### src/rtl/pipe_pkg.sv
// rtl/pipe_pkg.sv - shared types and defaults for the pipeline stage register
package pipe_pkg;

   typedef enum logic [1:0] {
      EMPTY = 2'd0,
      ONE   = 2'd1,
      TWO   = 2'd2
   } pipe_status_e;

   localparam int PIPE_CNT_W_DEF = 16;

   function automatic pipe_status_e slot_status(input logic main_v, input logic skid_v);
      if (skid_v)      return TWO;
      else if (main_v) return ONE;
      else             return EMPTY;
   endfunction

endpackage

### src/rtl/pipe_slot.sv
// rtl/pipe_slot.sv - one valid+data register; clear wins over load and leaves data untouched
module pipe_slot #(
   parameter int W = 128
) (
   input  logic         CLK,
   input  logic         nRST,
   input  logic         load,
   input  logic         clear,
   input  logic [W-1:0] d,
   output logic         v,
   output logic [W-1:0] q
);

   always_ff @(posedge CLK or negedge nRST) begin
      if (!nRST) begin
         v <= 1'b0;
         q <= '0;
      end else if (clear) begin
         v <= 1'b0;
      end else if (load) begin
         v <= 1'b1;
         q <= d;
      end
   end

endmodule

### src/rtl/pipe_stage_reg.sv
// rtl/pipe_stage_reg.sv - elastic stage register with skid slot, flush and sticky halt
// Optional stall/bubble counters when PIPE_STAGE_PERF_EN is defined.
module pipe_stage_reg
   import pipe_pkg::*;
#(
   parameter int DATA_W   = 128,
   parameter int HALT_BIT = 0
`ifdef PIPE_STAGE_PERF_EN
   ,
   parameter int CNT_W    = PIPE_CNT_W_DEF
`endif
) (
   input  logic              CLK,
   input  logic              nRST,
   input  logic              flush,
   input  logic              in_valid,
   output logic              in_ready,
   input  logic [DATA_W-1:0] in_data,
   output logic              out_valid,
   input  logic              out_ready,
   output logic [DATA_W-1:0] out_data,
   output logic              halted
`ifdef PIPE_STAGE_PERF_EN
   ,
   output logic [CNT_W-1:0]  stall_cnt,
   output logic [CNT_W-1:0]  bubble_cnt
`endif
);

   logic              mv, sv;
   logic [DATA_W-1:0] md, sd;
   logic              main_load, main_clear, skid_load, skid_clear;
   logic [DATA_W-1:0] main_d;
   logic              acc, emit;
   pipe_status_e      status;

   assign in_ready  = !sv && !halted;
   assign out_valid = mv && !halted;
   assign out_data  = md;
   assign acc       = in_valid && in_ready;
   assign emit      = out_valid && out_ready;
   assign status    = slot_status(mv, sv);

   always_comb begin
      main_load  = 1'b0;
      main_clear = 1'b0;
      skid_load  = 1'b0;
      skid_clear = 1'b0;
      main_d     = in_data;
      if (flush) begin
         main_clear = 1'b1;
         skid_clear = 1'b1;
      end else begin
         case (status)
            EMPTY: main_load = acc;
            ONE: begin
               if (acc && emit)    main_load  = 1'b1;
               else if (acc)       skid_load  = 1'b1;
               else if (emit)      main_clear = 1'b1;
            end
            TWO: begin
               // in_ready is low here, so only a drain from skid into main can happen
               if (emit) begin
                  main_load  = 1'b1;
                  main_d     = sd;
                  skid_clear = 1'b1;
               end
            end
            default: ;
         endcase
      end
   end

   pipe_slot #(.W(DATA_W)) u_main (
      .CLK   (CLK),
      .nRST  (nRST),
      .load  (main_load),
      .clear (main_clear),
      .d     (main_d),
      .v     (mv),
      .q     (md)
   );

   pipe_slot #(.W(DATA_W)) u_skid (
      .CLK   (CLK),
      .nRST  (nRST),
      .load  (skid_load),
      .clear (skid_clear),
      .d     (in_data),
      .v     (sv),
      .q     (sd)
   );

   // An emit in a flush cycle still completed downstream, so it may still halt
   always_ff @(posedge CLK or negedge nRST) begin
      if (!nRST)                     halted <= 1'b0;
      else if (emit && md[HALT_BIT]) halted <= 1'b1;
   end

`ifdef PIPE_STAGE_PERF_EN
   always_ff @(posedge CLK or negedge nRST) begin
      if (!nRST) begin
         stall_cnt  <= '0;
         bubble_cnt <= '0;
      end else begin
         if (out_valid && !out_ready && (stall_cnt != '1))
            stall_cnt <= stall_cnt + 1'b1;
         if (!out_valid && !halted && (bubble_cnt != '1))
            bubble_cnt <= bubble_cnt + 1'b1;
      end
   end
`endif

endmodule

### config.mk
export PLATFORM = ihp-sg13g2
export DESIGN_NAME = pipe_stage_reg
export DESIGN_NICKNAME = d
export VERILOG_FILES = /design/src/rtl/pipe_pkg.sv /design/src/rtl/pipe_slot.sv /design/src/rtl/pipe_stage_reg.sv
export SDC_FILE = /design/constraint.sdc
export NUM_CORES = 1
export LEC_CHECK = 0
export ABC_AREA = 0
export ABC_CLOCK_PERIOD_IN_PS = 1000
export BUFFER_PORTS_ARGS = -buffer_cell sg13g2_buf_4
export CAP_MARGIN = 20
export CELL_PAD_IN_SITES_DETAIL_PLACEMENT = 2
export CELL_PAD_IN_SITES_GLOBAL_PLACEMENT = 2
export CORE_ASPECT_RATIO = 0.6
export CORE_MARGIN = 20
export CORE_UTILIZATION = 35
export DETAILED_ROUTE_END_ITERATION = 12
export GPL_ROUTABILITY_DRIVEN = 0
export PLACE_DENSITY_LB_ADDON = 0.1
export SYNTH_ARGS = -nofsm -noshare
export SYNTH_HDL_FRONTEND = slang
export SYNTH_SLANG_ARGS = --single-unit
### constraint.sdc
create_clock -name CLK -period 1 [get_ports CLK]
set_input_delay 0.1 -clock CLK [delete_from_list [all_inputs] [get_ports CLK]]
set_output_delay 0.1 -clock CLK [all_outputs]
set_load 0.05 [all_outputs]
### ihp-sg13g2_excerpts/config.mk
# From ihp-sg13g2/config.mk (excerpt)
# The design's config.mk overrides what is set with ?=.
export DONT_USE_CELLS += \
sg13g2_lgcp_1 \
sg13g2_sighold \
sg13g2_slgcp_1 \
sg13g2_dfrbp_2
export IO_PLACER_V ?= Metal2
export IO_PLACER_H ?= Metal3
export CORE_MARGIN ?= 17.5
export PLACE_DENSITY ?= 0.65
export MIN_ROUTING_LAYER    ?= Metal2
export MAX_ROUTING_LAYER    ?= Metal5
### ihp-sg13g2_excerpts/tech.lef
# From ihp-sg13g2/lef/sg13g2_tech.lef (excerpt)
LAYER Metal1
  TYPE ROUTING ;
  DIRECTION HORIZONTAL ;
  PITCH 0.42 ;
  WIDTH 0.16 ;
END Metal1
LAYER Metal2
  TYPE ROUTING ;
  DIRECTION VERTICAL ;
  PITCH 0.48 ;
  WIDTH 0.20 ;
END Metal2
LAYER Metal3
  TYPE ROUTING ;
  DIRECTION HORIZONTAL ;
  PITCH 0.42 ;
  WIDTH 0.20 ;
END Metal3
LAYER Metal4
  TYPE ROUTING ;
  DIRECTION VERTICAL ;
  PITCH 0.48 ;
  WIDTH 0.20 ;
END Metal4
LAYER Metal5
  TYPE ROUTING ;
  DIRECTION HORIZONTAL ;
  PITCH 0.42 ;
  WIDTH 0.20 ;
END Metal5
# From ihp-sg13g2/lef/sg13g2_stdcell.lef (excerpt)
SITE CoreSite
  CLASS CORE ;
  SIZE 0.48 BY 3.78 ;
END CoreSite
### ihp-sg13g2_excerpts/setRC.tcl
# From ihp-sg13g2/setRC.tcl (excerpt)
# Resistance in kohm and capacitance in pF, per um of wire. Final timing uses extracted values instead.
set_layer_rc -layer Metal2 -resistance 2.53519E-03 -capacitance 1.69121E-04
set_layer_rc -layer Metal3 -resistance 1.54329E-03 -capacitance 1.82832E-04
set_layer_rc -layer Metal4 -resistance 6.31424E-04 -capacitance 1.66454E-04
set_layer_rc -layer Metal5 -resistance 6.84051E-04 -capacitance 8.57431E-05
set_wire_rc -signal -resistance 2.07259E-03 -capacitance 1.73072E-04
set_wire_rc -clock -resistance 2.48603E-03 -capacitance 1.44812E-04
### ihp-sg13g2_excerpts/cells.lib
/* Excerpt of the cell library that the flow read, with its values unchanged. It holds, for a
   selection of cell families, the type with the most total area after synthesis of run 1. Some
   cells of the worst setup path after layout of run 1 are included. Some of that path's arcs have
   their delay table, with only the index points near the path's slews and loads. Everything else is
   left out. */
/* ihp-sg13g2/lib/sg13g2_stdcell_typ_1p20V_25C.lib */
library (sg13g2_stdcell_typ_1p20V_25C) {
  delay_model : table_lookup;
  capacitive_load_unit (1,pf);
  leakage_power_unit : "1pW";
  time_unit : "1ns";
  voltage_unit : "1V";
  input_threshold_pct_fall : 50;
  input_threshold_pct_rise : 50;
  nom_temperature : 25;
  nom_voltage : 1.2;
  output_threshold_pct_fall : 50;
  output_threshold_pct_rise : 50;
  slew_lower_threshold_pct_fall : 20;
  slew_lower_threshold_pct_rise : 20;
  slew_upper_threshold_pct_fall : 80;
  slew_upper_threshold_pct_rise : 80;
  operating_conditions (sg13g2_stdcell_typ_1p20V_25C) {
    process : 1;
    temperature : 25;
    voltage : 1.2;
  }
  lu_table_template (TIMING_DELAY_7x7ds1) {
    variable_1 : input_net_transition;
    variable_2 : total_output_net_capacitance;
  }
  cell (sg13g2_a21oi_2) {
    area : 14.5152;
    pin (Y) {
      direction : "output";
      function : "!((A1*A2)+B1)";
      timing () {
        related_pin : "A2";
        timing_sense : negative_unate;
        timing_type : combinational;
        cell_fall (TIMING_DELAY_7x7ds1) {
          index_1 ("0.0186, 0.0966, 0.174");
          index_2 ("0.001, 0.0468, 0.078");
          values ( \
            "0.0407251, 0.137925, 0.202065", \
            "0.0687005, 0.175312, 0.239961", \
            "0.0866366, 0.20758, 0.274904" \
          );
        }
      }
    }
    pin (A1) {
      direction : "input";
      capacitance : 0.00581304;
      rise_capacitance : 0.00575811;
      fall_capacitance : 0.00586796;
    }
    pin (A2) {
      direction : "input";
      capacitance : 0.00608028;
      rise_capacitance : 0.00617136;
      fall_capacitance : 0.0059892;
    }
    pin (B1) {
      direction : "input";
      capacitance : 0.00564011;
      rise_capacitance : 0.00578165;
      fall_capacitance : 0.00549856;
    }
  }
  cell (sg13g2_a22oi_1) {
    area : 10.8486;
    cell_leakage_power : 138.865;
    pin (Y) {
      direction : "output";
      function : "!((A1*A2)+(B1*B2))";
    }
    pin (A1) {
      direction : "input";
      capacitance : 0.00310361;
      rise_capacitance : 0.00308057;
      fall_capacitance : 0.00312665;
    }
    pin (A2) {
      direction : "input";
      capacitance : 0.00309569;
      rise_capacitance : 0.00314706;
      fall_capacitance : 0.00304433;
    }
    pin (B1) {
      direction : "input";
      capacitance : 0.00303787;
      rise_capacitance : 0.00317505;
      fall_capacitance : 0.0029007;
    }
    pin (B2) {
      direction : "input";
      capacitance : 0.00301539;
      rise_capacitance : 0.00307879;
      fall_capacitance : 0.002952;
    }
  }
  cell (sg13g2_and4_2) {
    area : 16.3296;
    pin (X) {
      direction : "output";
      function : "(A*B*C*D)";
      timing () {
        related_pin : "A";
        timing_sense : positive_unate;
        timing_type : combinational;
        cell_rise (TIMING_DELAY_7x7ds1) {
          index_1 ("0.0186, 0.0966");
          index_2 ("0.001, 0.0468");
          values ( \
            "0.14227, 0.241777", \
            "0.174226, 0.273951" \
          );
        }
      }
    }
    pin (A) {
      direction : "input";
      capacitance : 0.00237367;
      rise_capacitance : 0.00236495;
      fall_capacitance : 0.0023824;
    }
    pin (B) {
      direction : "input";
      capacitance : 0.00249258;
      rise_capacitance : 0.00253172;
      fall_capacitance : 0.00245345;
    }
    pin (C) {
      direction : "input";
      capacitance : 0.00249039;
      rise_capacitance : 0.00253879;
      fall_capacitance : 0.00244199;
    }
    pin (D) {
      direction : "input";
      capacitance : 0.0024971;
      rise_capacitance : 0.00255491;
      fall_capacitance : 0.00243929;
    }
  }
  cell (sg13g2_buf_8) {
    area : 23.5872;
    pin (X) {
      direction : "output";
      function : "A";
      timing () {
        related_pin : "A";
        timing_sense : positive_unate;
        timing_type : combinational;
        cell_rise (TIMING_DELAY_7x7ds1) {
          index_1 ("0.0966, 0.174, 0.3294");
          index_2 ("0.001, 0.1872");
          values ( \
            "0.0936785, 0.167695", \
            "0.118276, 0.194256", \
            "0.153844, 0.234287" \
          );
        }
      }
    }
    pin (A) {
      direction : "input";
      capacitance : 0.00856578;
      rise_capacitance : 0.00870885;
      fall_capacitance : 0.00842272;
    }
  }
  cell (sg13g2_dfrbpq_1) {
    area : 48.9888;
    cell_leakage_power : 510.516;
    pin (Q) {
      direction : "output";
      function : "IQ";
    }
    pin (CLK) {
      direction : "input";
      capacitance : 0.00276968;
      rise_capacitance : 0.00296935;
      fall_capacitance : 0.00253673;
    }
    pin (D) {
      direction : "input";
      capacitance : 0.00141962;
      rise_capacitance : 0.00140953;
      fall_capacitance : 0.00142972;
    }
    pin (RESET_B) {
      direction : "input";
      capacitance : 0.00508666;
      rise_capacitance : 0.00509659;
      fall_capacitance : 0.00507838;
    }
    ff (IQ,IQN) {
      clear : "RESET_B'";
      clocked_on : "CLK";
      next_state : "D";
    }
  }
  cell (sg13g2_dfrbpq_2) {
    area : 50.8032;
    pin (Q) {
      direction : "output";
      function : "IQ";
      timing () {
        related_pin : "CLK";
        timing_sense : non_unate;
        timing_type : rising_edge;
        cell_rise (TIMING_DELAY_7x7ds1) {
          index_1 ("0.0186, 0.0966");
          index_2 ("0.001, 0.0468, 0.078");
          values ( \
            "0.167479, 0.239245, 0.282804", \
            "0.205028, 0.276785, 0.320311" \
          );
        }
      }
    }
    pin (CLK) {
      direction : "input";
      capacitance : 0.00277906;
      rise_capacitance : 0.00297907;
      fall_capacitance : 0.00254571;
    }
    pin (D) {
      direction : "input";
      capacitance : 0.00142328;
      rise_capacitance : 0.00141333;
      fall_capacitance : 0.00143324;
    }
    pin (RESET_B) {
      direction : "input";
      capacitance : 0.00513072;
      rise_capacitance : 0.00514108;
      fall_capacitance : 0.00512209;
    }
    ff (IQ,IQN) {
      clear : "RESET_B'";
      clocked_on : "CLK";
      next_state : "D";
    }
  }
  cell (sg13g2_mux2_1) {
    area : 18.144;
    cell_leakage_power : 246.339;
    pin (X) {
      direction : "output";
      function : "(!S*A0)+(S*A1)";
    }
    pin (A0) {
      direction : "input";
      capacitance : 0.00278055;
      rise_capacitance : 0.00282301;
      fall_capacitance : 0.00273808;
    }
    pin (A1) {
      direction : "input";
      capacitance : 0.00288461;
      rise_capacitance : 0.0029269;
      fall_capacitance : 0.00284232;
    }
    pin (S) {
      direction : "input";
      capacitance : 0.00505031;
      rise_capacitance : 0.00509659;
      fall_capacitance : 0.00500403;
    }
  }
}
* Word-level counts from Yosys, hierarchy flattened
Cells that the tools add are included.
Storage, ports and cells: flip-flop bits (word level) 259, bits of input ports 133, output and inout bits 131, logic and storage cells 45
Operators by class: equality and inequality tests 2, muxes and demuxes 23, bitwise operators 2, reduce and logical (&&, ||, !) cells 13
Operators with widths (number):
- 128-bit 2-to-1 mux | 3
- 1-bit 2-to-1 mux | 18
- 1-bit logical AND | 6
- 2-bit AND reduction | 2
- 2-bit nonzero test | 2
- 1-bit case mux with 3 select lines | 1
- 2-bit by 1-bit equality test with 1-bit output (second input constant) | 1
- 2-bit equality test (second input constant) | 1
- 1-bit zero test | 2
- 2-bit zero test | 1
- 2-bit 2-to-1 mux | 1
- 1-bit inverter | 2

* Depth between registers and ports, before layout
Gate-level depths: netlist of run 1.
word-level depth 10, gate-level depth with buffers 8, depth with buffers taken out 4

* By module
A second synthesis of run 1 with hierarchy kept.
Unflattened totals: cell total of the unflattened synthesis 708, area, all modules 20854.7 um^2
Modules (own cells, without submodules):
- pipe_slot | instances 2, cells each 274, area an instance 8999.4 um^2, seq. area each 6319.6 um^2
- pipe_stage_reg | instances 1, cells each 160, area an instance 2855.9 um^2, seq. area each 49.0 um^2

* Worst setup path after synthesis of run 1
No wires, ideal clock.
kind reg2reg, start reg halted, end reg u_main.q[85], setup time 0.127 ns, arrival 1.233 ns, required time 0.873 ns, slack -0.360 ns, stages on the path, launching flop included 8, buffers on the path 3, clock period less this slack 1.360 ns, cell sequence dfrbpq_1 -> nor2b_2 -> and4_2 -> buf_16 -> buf_16 -> buf_16 -> a21oi_2 -> a22oi_1
On the way: cells in the longest elaborated chain, start to end 10, elaborated cells between the ends (all ways) 19, classes of those cells mux (11); bitwise (1); reduce/logical (7)
Ends and longest elaborated chain:
- start, declared | RTL line pipe_stage_reg.sv:22 | output logic halted
- start signal, assigned | RTL line pipe_stage_reg.sv:96 | if (!nRST) halted <= 1'b0;
- start signal, assigned | RTL line pipe_stage_reg.sv:97 | else if (emit && md[HALT_BIT]) halted <= 1'b1;
- 1-bit zero test (*) | RTL line pipe_stage_reg.sv:38 | assign out_valid = mv && !halted;
- 1-bit logical AND (*) | RTL line pipe_stage_reg.sv:38
- named net out_valid | RTL line pipe_stage_reg.sv:19 | output logic out_valid,
- 1-bit logical AND (*) | RTL line pipe_stage_reg.sv:41 | assign emit = out_valid && out_ready;
- 1-bit 2-to-1 mux | RTL line pipe_stage_reg.sv:59, pipe_stage_reg.sv:63
- 1-bit 2-to-1 mux | RTL line pipe_stage_reg.sv:58 | else if (acc) skid_load = 1'b1;
- 1-bit 2-to-1 mux | RTL line pipe_stage_reg.sv:57 | if (acc && emit) main_load = 1'b1;
- 1-bit 2-to-1 mux | RTL line pipe_stage_reg.sv:54 | case (status)
- 1-bit 2-to-1 mux | RTL line pipe_stage_reg.sv:50 | if (flush) begin
- 1-bit inverter (no line)
- 2-bit AND reduction (no line)
- end signal, assigned | RTL line pipe_slot.sv:17 | q <= '0;
- end signal, assigned | RTL line pipe_slot.sv:22 | q <= d;
- end, declared | RTL line pipe_slot.sv:11 | output logic [W-1:0] q
Mark *: on every way through the listed nets, which the timed path passes. The rest lies on a longest branch. A chain may end at the register's enable or synchronous reset.

* Final worst setup path of run 1
start reg u_main.v, end reg u_main.q[48]
On the way: cells in the longest elaborated chain, start to end 9, elaborated cells between the ends (all ways) 21, classes of those cells eq/ne (2); mux (13); bitwise (1); reduce/logical (5)
Ends and longest elaborated chain:
- start, declared | RTL line pipe_slot.sv:10 | output logic v,
- start signal, assigned | RTL line pipe_slot.sv:16 | v <= 1'b0;
- start signal, assigned | RTL line pipe_slot.sv:19 | v <= 1'b0;
- start signal, assigned | RTL line pipe_slot.sv:21 | v <= 1'b1;
- 1-bit logical AND | RTL line pipe_stage_reg.sv:38
- 1-bit logical AND | RTL line pipe_stage_reg.sv:41
- 1-bit 2-to-1 mux | RTL line pipe_stage_reg.sv:59, pipe_stage_reg.sv:63
- 1-bit 2-to-1 mux | RTL line pipe_stage_reg.sv:58
- 1-bit 2-to-1 mux | RTL line pipe_stage_reg.sv:57
- 1-bit 2-to-1 mux | RTL line pipe_stage_reg.sv:54
- 1-bit 2-to-1 mux | RTL line pipe_stage_reg.sv:50
- 1-bit inverter (no line)
- 2-bit AND reduction (no line)
Several ways; a longest one is shown, not always the timed one.

* Use of the excerpt's cells after synthesis of run 1
Instances and area:
- dfrbpq_1 | number 259, total area 12688.1 um^2
- mux2_1 | number 128, total area 2322.4 um^2
- a22oi_1 | number 129, total area 1399.5 um^2
- a21oi_2 | number 50, total area 725.8 um^2
- buf_8 | number 26, total area 613.3 um^2
- and4_2 | number 1, total area 16.3 um^2
- types not in the excerpt (17) | number 397, total area 3354.8 um^2
- all cells | number 990, total area 21120.2 um^2

* Cell delays on the worst setup path of the routed design of run 1
Extracted parasitics: loads include the wires, and delays are computed at the effective capacitance, not at the whole load.
Start of the path: kind reg2reg, clock arrival at the launching flip-flop 0.2612 ns
Arcs:
- dfrbpq_2 | arc CLK to Q, edges rise to rise, wire delay to the input 0.0000 ns, slew at the input 0.0248 ns, fanout 4, load 0.0176 pF, arc delay 0.1964 ns
- nor2b_2 | arc B_N to Y, edges rise to rise, wire delay to the input 0.0002 ns, slew at the input 0.0484 ns, fanout 4, load 0.0155 pF, arc delay 0.1360 ns
- and4_2 | arc A to X, edges rise to rise, wire delay to the input 0.0002 ns, slew at the input 0.0834 ns, fanout 3, load 0.0323 pF, arc delay 0.2365 ns
- buf_8 | arc A to X, edges rise to rise, wire delay to the input 0.0007 ns, slew at the input 0.0996 ns, fanout 3, load 0.0467 pF, arc delay 0.1120 ns
- buf_16 | arc A to X, edges rise to rise, wire delay to the input 0.0020 ns, slew at the input 0.0385 ns, fanout 5, load 0.0665 pF, arc delay 0.0783 ns
- buf_16 | arc A to X, edges rise to rise, wire delay to the input 0.0013 ns, slew at the input 0.0303 ns, fanout 7, load 0.0626 pF, arc delay 0.0735 ns
- a21oi_2 | arc A2 to Y, edges rise to fall, wire delay to the input 0.0009 ns, slew at the input 0.0290 ns, fanout 1, load 0.0062 pF, arc delay 0.0557 ns
- a22oi_1 | arc B1 to Y, edges fall to rise, wire delay to the input 0.0001 ns, slew at the input 0.0462 ns, fanout 1, load 0.0120 pF, arc delay 0.1337 ns
End of the path: arrival 1.2888 ns, required time 1.1140 ns, slack -0.1748 ns

==> results of run 1 <==
## flip-flops by register name (all words and copies together) (netlist names)
register,count
halted,1
u_main.q,128
u_main.v,1
u_skid.q,128
u_skid.v,1
## worst register-to-register path, delay by kind of cell, from the launching register on
kind / cells / stage delay [ns]
buffers and inverters: 3 / 0.26
AOI/OAI and AO/OA: 2 / 0.19
DFF: 1 / 0.20
and+or+nand+nor: 2 / 0.38
## metal layers
layer	share of wire, %	wire length [µm]	vias to the layer above	GRT usage, %
Metal2	55	32120	4571	21.43
Metal3	44	25450	36	14.54
Metal5	0	0	-	0
Metal4	0.60	348	0	0
Metal1	-	-	4818	-
## metrics by stage
step	hold slack, ns	worst slack, ns	utilization [%]
after floorplan	0.1558	-0.2535	-
after global placement	0.2744	-0.1280	44.38
after detailed placement	0.2788	-0.4321	44.39
after CTS	0.001860	-0.1011	55.18
after global routing	0.01017	-0.2322	58.26
final	0.03672	-0.1748	58.26
## what timing repair did
item / in CTS / in global routing
pin swaps: 69 / 155
gates resized for setup: 196 / 192
setup buffers: 28 / 12
hold endpoints to repair: 210 / 0
endpoints found under the setup margin: 257 / 258
hold buffers: 126 / 0
## where the power goes
| group | internal [mW] | switching, mW |
|---|---|---|
| clock network | 7.27 | 3.43 |
| logic | 5.12 | 7.01 |
| registers | 19.5 | 1.84 |
| total | 31.9 | 12.3 |
## area by class of cell
class	count	area, µm²
clock buffers	50	2268
repair buffers	635	11630
fillers	3038	24490
flip-flops and latches	259	12690
multi-input cells	527	6886
inverters	130	709.4
## cells by family (layout without fill, tap and decap cells)
kind of cell	after synthesis	after routing	share of synthesized area (%)
compound gates	258	258	13.48
mux	129	129	11.09
buf+inv	204	815	10.34
simple gates	140	140	5.008
flops	259	259	60.08
## layout by cell type (no fill, tap or decap)
| cell type | synthesis | routed |
|---|---|---|
| dfrbpq_1 | 259 | 256 |
| mux2_2 | 1 | 1 |
| buf_2 | 12 | 38 |
| dlygate4sd3_1 | 0 | 126 |
| inv_2 | 0 | 1 |
| a22oi_1 | 129 | 129 |
| buf_8 | 26 | 62 |
| buf_16 | 8 | 124 |
| a21oi_2 | 50 | 111 |
| nor2_1 | 3 | 1 |
| nor4_1 | 1 | 1 |
| and4_2 | 1 | 1 |
| nand2_2 | 0 | 81 |
| nand2_1 | 127 | 46 |
| buf_4 | 26 | 272 |
| buf_1 | 2 | 63 |
| nor2_2 | 0 | 2 |
| o21ai_1 | 3 | 3 |
| mux2_1 | 128 | 128 |
| nand3_1 | 1 | 1 |
| a21oi_1 | 75 | 14 |
| dfrbpq_2 | 0 | 3 |
| inv_1 | 130 | 129 |
| nor2b_2 | 2 | 2 |
| a221oi_1 | 1 | 1 |
| nand4_1 | 2 | 2 |
| nand2b_1 | 2 | 2 |
| nand3b_1 | 1 | 1 |
## worst paths after layout
path / slack (ns) / cells past startpoint / end / start
max: -0.17 / 7 / u_main.q[48]$_DFFE_PN0P_ / u_main.v$_DFFE_PN0P_
min: 0.04 / 3 / u_main.q[113]$_DFFE_PN0P_ / in_data[113]
min reg2reg: 0.30 / 2 / u_main.q[122]$_DFFE_PN0P_ / u_main.q[122]$_DFFE_PN0P_
min in group asynchronous: 0.12 / 2 / u_main.q[63]$_DFFE_PN0P_ / nRST
max reg2reg: -0.17 / 7 / u_main.q[48]$_DFFE_PN0P_ / u_main.v$_DFFE_PN0P_
max in group asynchronous: 0.48 / 4 / u_main.q[100]$_DFFE_PN0P_ / nRST
==> results.toml, run 1 <==
[status]
status = "finished with violations"
violations = "setup timing"

[synth]
synth_top_area_share_pct = 60.08
postSynthAreaPerCell_um2 = 21.34
synth.most_common_cell = "dfrbpq_1"
ys_seq_elements = 259
postSynthCellCount = 990
synth.largest_area_cell = "dfrbpq_1"
yosysSeqAreaShare_pct = 60.08
yosysWarningCount = 1
ys_types = 23
synthTopCellsByArea = "dfrbpq_1, mux2_1, a22oi_1, nand2_1, a21oi_2"
synth_area_um2 = 21130
syn_nets = 1123
synthFlopType = "dfrbpq_1"
synth_common_cells = "dfrbpq_1, inv_1, a22oi_1"

[global_route]
grt_max_degree = 9
grt_pass1_wl_um = 84420
grt_use_total_pct = 8.801
grt_pass1_vias = 11096
grt-ovfl-total = 0
antenna_found_initial = 0

[placed_design]
dp_cells = 1388
place_area_um2 = 26050
io_buffers = 263
dp_hpwl_um = 41360

[worst_setup_path]
crit_path_top_delay_cell = "and4_2"
worstSetupStartpointType = "flip-flop"
cp_num_buf_inv = 3
path_class = "flip-flop to flip-flop"
worstPathArrival_ns = 1.29
crit_chain = "nor2b_2 -> and4_2 -> buf_8 -> buf_16 -> buf_16 -> a21oi_2 -> a22oi_1"
cp_max_fo = 7
endpoint_kind = "flip-flop"
crit_top_cell = "buf_16"
slowest_delay_ns = 0.24
crit_required_ns = 1.11
cp_top_family = "simple AND/OR/NAND/NOR gates"

[clocking]
cts.sinks = 259
cts_max_level = 3
cts.path.max_buffers = 3
cts-root-buf = "buf_16"
cts_tree = "built"
cts_buffers = 42
clkSlewWorstSetupHoldPaths_ns = 0.03
clkLatencyLatePin_ns = 0.27

[floorplan]
die-height_um = 230.3
rows = 49
nWellTaps = 0
start_util_pct = 36.00
die_w_um = 357.2
io_pins = 264
die_area_um2 = 82260
core-area_um2 = 58680

[layout]
final_cells = 1601
synthToLayoutAreaGrowth_pct = 61.81
diodes = 0
final_cell_area_um2 = 34180
nNetsFinal = 1728
drive_gt1_share_pct = 43.60

[drt]
first_pass_iters = 4
drc = 0
ant_nets = 0
drt_iter0_drc = 320
vias = 9425
routedWlPerCell_um = 36.18
viasPerCell = 5.887
routed_wl_um = 57920

[timing]
period_share_pct = 117.5
worstMarginPinSlew_ns = 0.2692
setup_violations = 257
rsz0062_at_grt = "true"
slew_headroom_pct = 89.26
slew_violations = 0
period_needed_ns = 1.175
finClkSkew_ns = 0.005879
drv_fanout = 0
timing.final.ws_setup_ns = -0.1748
hold_viol = 0
tns_ns = -23.41
clock.fmax_mhz = 851.2

[power_and_ir_drop]
ir_worst_vdd_v = 0.03801
p_total_mw = 44.17
powerDensity_nw_per_um2 = 1292
power_leakage_nw = 1931

[worst_hold_path]
holdCritPathClass = "primary input to flip-flop"

[job]
max_cap_viol_count = 0
No activity file was read; power rests on OpenSTA's default activity.
==> run 2: changes to the inputs <==
==> constraint.sdc (replaced) <==
create_clock -name CLK -period 1 [get_ports CLK]
set_input_delay 0.15 -clock CLK [delete_from_list [all_inputs] [get_ports CLK]]
set_output_delay 0.15 -clock CLK [all_outputs]
set_load 0.05 [all_outputs]
==> results.toml, run 2 (same netlist as run 1, synthesis figures left out) <==
[global_route]
grt-ovfl-total = 0
grt_pass1_wl_um = 79870
grt_pass1_vias = 10435
grt_use_total_pct = 8.426
antenna_found_initial = 0
grt_max_degree = 9

[worst_hold_path]
holdCritPathClass = "primary input to flip-flop"
hold_depth = 3
min_from = "in_data[72]"
whs_endpoint = "u_main.q[72]$_DFFE_PN0P_"

[clocking]
cts.sinks = 259
cts_buffers = 42
cts-root-buf = "buf_16"
clkSlewWorstSetupHoldPaths_ns = 0.03
clkLatencyLatePin_ns = 0.27
cts_max_level = 3
cts.path.max_buffers = 3
cts_tree = "built"

[layout]
diodes = 0
synthToLayoutAreaGrowth_pct = 49.12
seq_area_um2 = 12690
multiInputGateArea_um2 = 6610
mostFrequentLayoutCell = "buf_4"
final_cell_mix = "buf_4, dfrbpq_1, inv_1, a22oi_1, mux2_1"
final_cells = 1475
fill_cells = 3240
utilization_pct = 53.69
nNetsFinal = 1602
largestRegisters = "u_main.q: 128 flops, u_skid.q: 128 flops"
final_cell_area_um2 = 31500
drive_gt1_share_pct = 42.71

[status]
status = "finished with violations"
violations = "setup timing"

[placed_design]
place_area_um2 = 26150
pre_cts_ws_ns = -0.1715
io_buffers = 263
dp_cells = 1388
dp_hpwl_um = 41220

[drt]
drt_iter0_drc = 283
viasPerCell = 6.077
drc = 0
vias = 8964
first_pass_iters = 4
routedWlPerCell_um = 37.41
routed_wl_um = 55180
ant_nets = 0

[timing]
period_needed_ns = 1.138
setup_violations = 250
period_share_pct = 113.8
worstMarginPinSlew_ns = 0.2296
timing.final.ws_setup_ns = -0.1376
drv_fanout = 0
clock.fmax_mhz = 879.1
finClkSkew_ns = 0.005407
rsz0062_at_grt = "true"
slew_headroom_pct = 90.84
slew_violations = 0
hold_viol = 0

[worst_setup_path]
slowest_delay_ns = 0.23
r2r_end = "u_main.q[16]$_DFFE_PN0P_"
rr_worst_depth = 7
cp_max_fo = 6
crit_path_top_delay_cell = "and4_2"
crit_required_ns = 1.12
endpoint_kind = "flip-flop"
worstSetupStartpointType = "flip-flop"
crit_chain = "nor2b_2 -> and4_2 -> buf_8 -> buf_16 -> buf_8 -> a21oi_2 -> a22oi_1"
worstPathArrival_ns = 1.25
ff2ff_setup_slack_ns = -0.14
reg2reg_from = "u_main.v$_DFFE_PN0P_"
crit_top_cell = "buf_8"
path_class = "flip-flop to flip-flop"

[floorplan]
start_util_pct = 36.00
rows = 49
die_w_um = 357.2
core-area_um2 = 58680
die-height_um = 230.3
die_area_um2 = 82260
io_pins = 264
nWellTaps = 0

[job]
max_cap_viol_count = 0

[power_and_ir_drop]
ir_worst_vdd_v = 0.03090
powerDensity_nw_per_um2 = 1389
power_leakage_nw = 2030
-- run 2: cell types whose count changed in the layout (fill, tap and decap cells not counted) --
cell           previous run  this run
buf_16                  124       110
buf_4                   272       284
buf_8                    62        66
nor2_2                    2         1
buf_2                    38        31
nand2_2                  81        45
a21oi_2                 111        85
nand2_1                  46        82
nor2_1                    1         2
a21oi_1                  14        40
dlygate4sd3_1           126         5
-- run 2: worst max path at each step --
stage                         start                   endpoint  slack [ns]
6_report       u_main.v$_DFFE_PN0P_   u_main.q[16]$_DFFE_PN0P_       -0.14
5_1_grt        u_main.v$_DFFE_PN0P_   u_main.q[16]$_DFFE_PN0P_       -0.20
4_1_cts        u_main.v$_DFFE_PN0P_   u_main.q[33]$_DFFE_PN0P_        -0.1
3_5_place_dp   u_main.v$_DFFE_PN0P_   u_main.q[19]$_DFFE_PN0P_       -0.17
3_3_place_gp                  flush  u_skid.q[125]$_DFFE_PN0P_       -0.14
2_1_floorplan    halted$_DFFE_PN0P_   u_main.q[65]$_DFFE_PN0P_       -0.25
-- run 2: where the power goes --
group | switching (mW) | total [mW] | internal (mW)
registers | 1.73 | 21.2 | 19.5
logic | 6.89 | 11.8 | 4.96
clock network | 3.41 | 10.7 | 7.26
total | 12.0 | 43.8 | 31.7
-- run 2: critical path: cells and delay by family (launching register included) --
kind | cells | cell delay (ns)
and+or+nand+nor | 2 | 0.36
AOI/OAI and AO/OA | 2 | 0.18
DFF | 1 | 0.19
buffers and inverters | 3 | 0.26
-- run 2: per-layer routing --
| layer | wire length [µm] | vias up | global-route usage [%] |
|---|---|---|---|
| Metal1 | - | 4587 | - |
| Metal2 | 29750 | 4344 | 19.69 |
| Metal3 | 25190 | 33 | 14.56 |
| Metal4 | 249 | 0 | 0 |
| Metal5 | 0 | - | 0 |
-- run 2: repair_timing --
action / in CTS / in global routing
gates resized for setup: 140 / 145
endpoints found under the setup margin: 255 / 258
hold buffers: 2 / 3
setup buffers: 14 / 18
pin swaps: 38 / 52
endpoints found under the hold margin: 2 / 3
-- run 2: area by class of cell --
type	instances	share of cell area, %
Inverter	130	2.252
Multi-Input combinational cell	527	20.98
Clock buffer	50	7.200
Sequential cell	259	40.29
Timing Repair Buffer	509	29.27
-- run 2: per-stage QoR --
stage | TNS, ns | hold slack [ns] | power, mW
2_1_floorplan | -26.36 | 0.2058 | 27.43
3_3_place_gp | -19.22 | 0.2881 | 32.45
3_5_place_dp | -24.44 | 0.2920 | 32.65
4_1_cts | -12.35 | 0.001811 | 43.64
5_1_grt | -33.34 | 0.001552 | 45.35
6_report | -12.62 | 0.05297 | 43.76
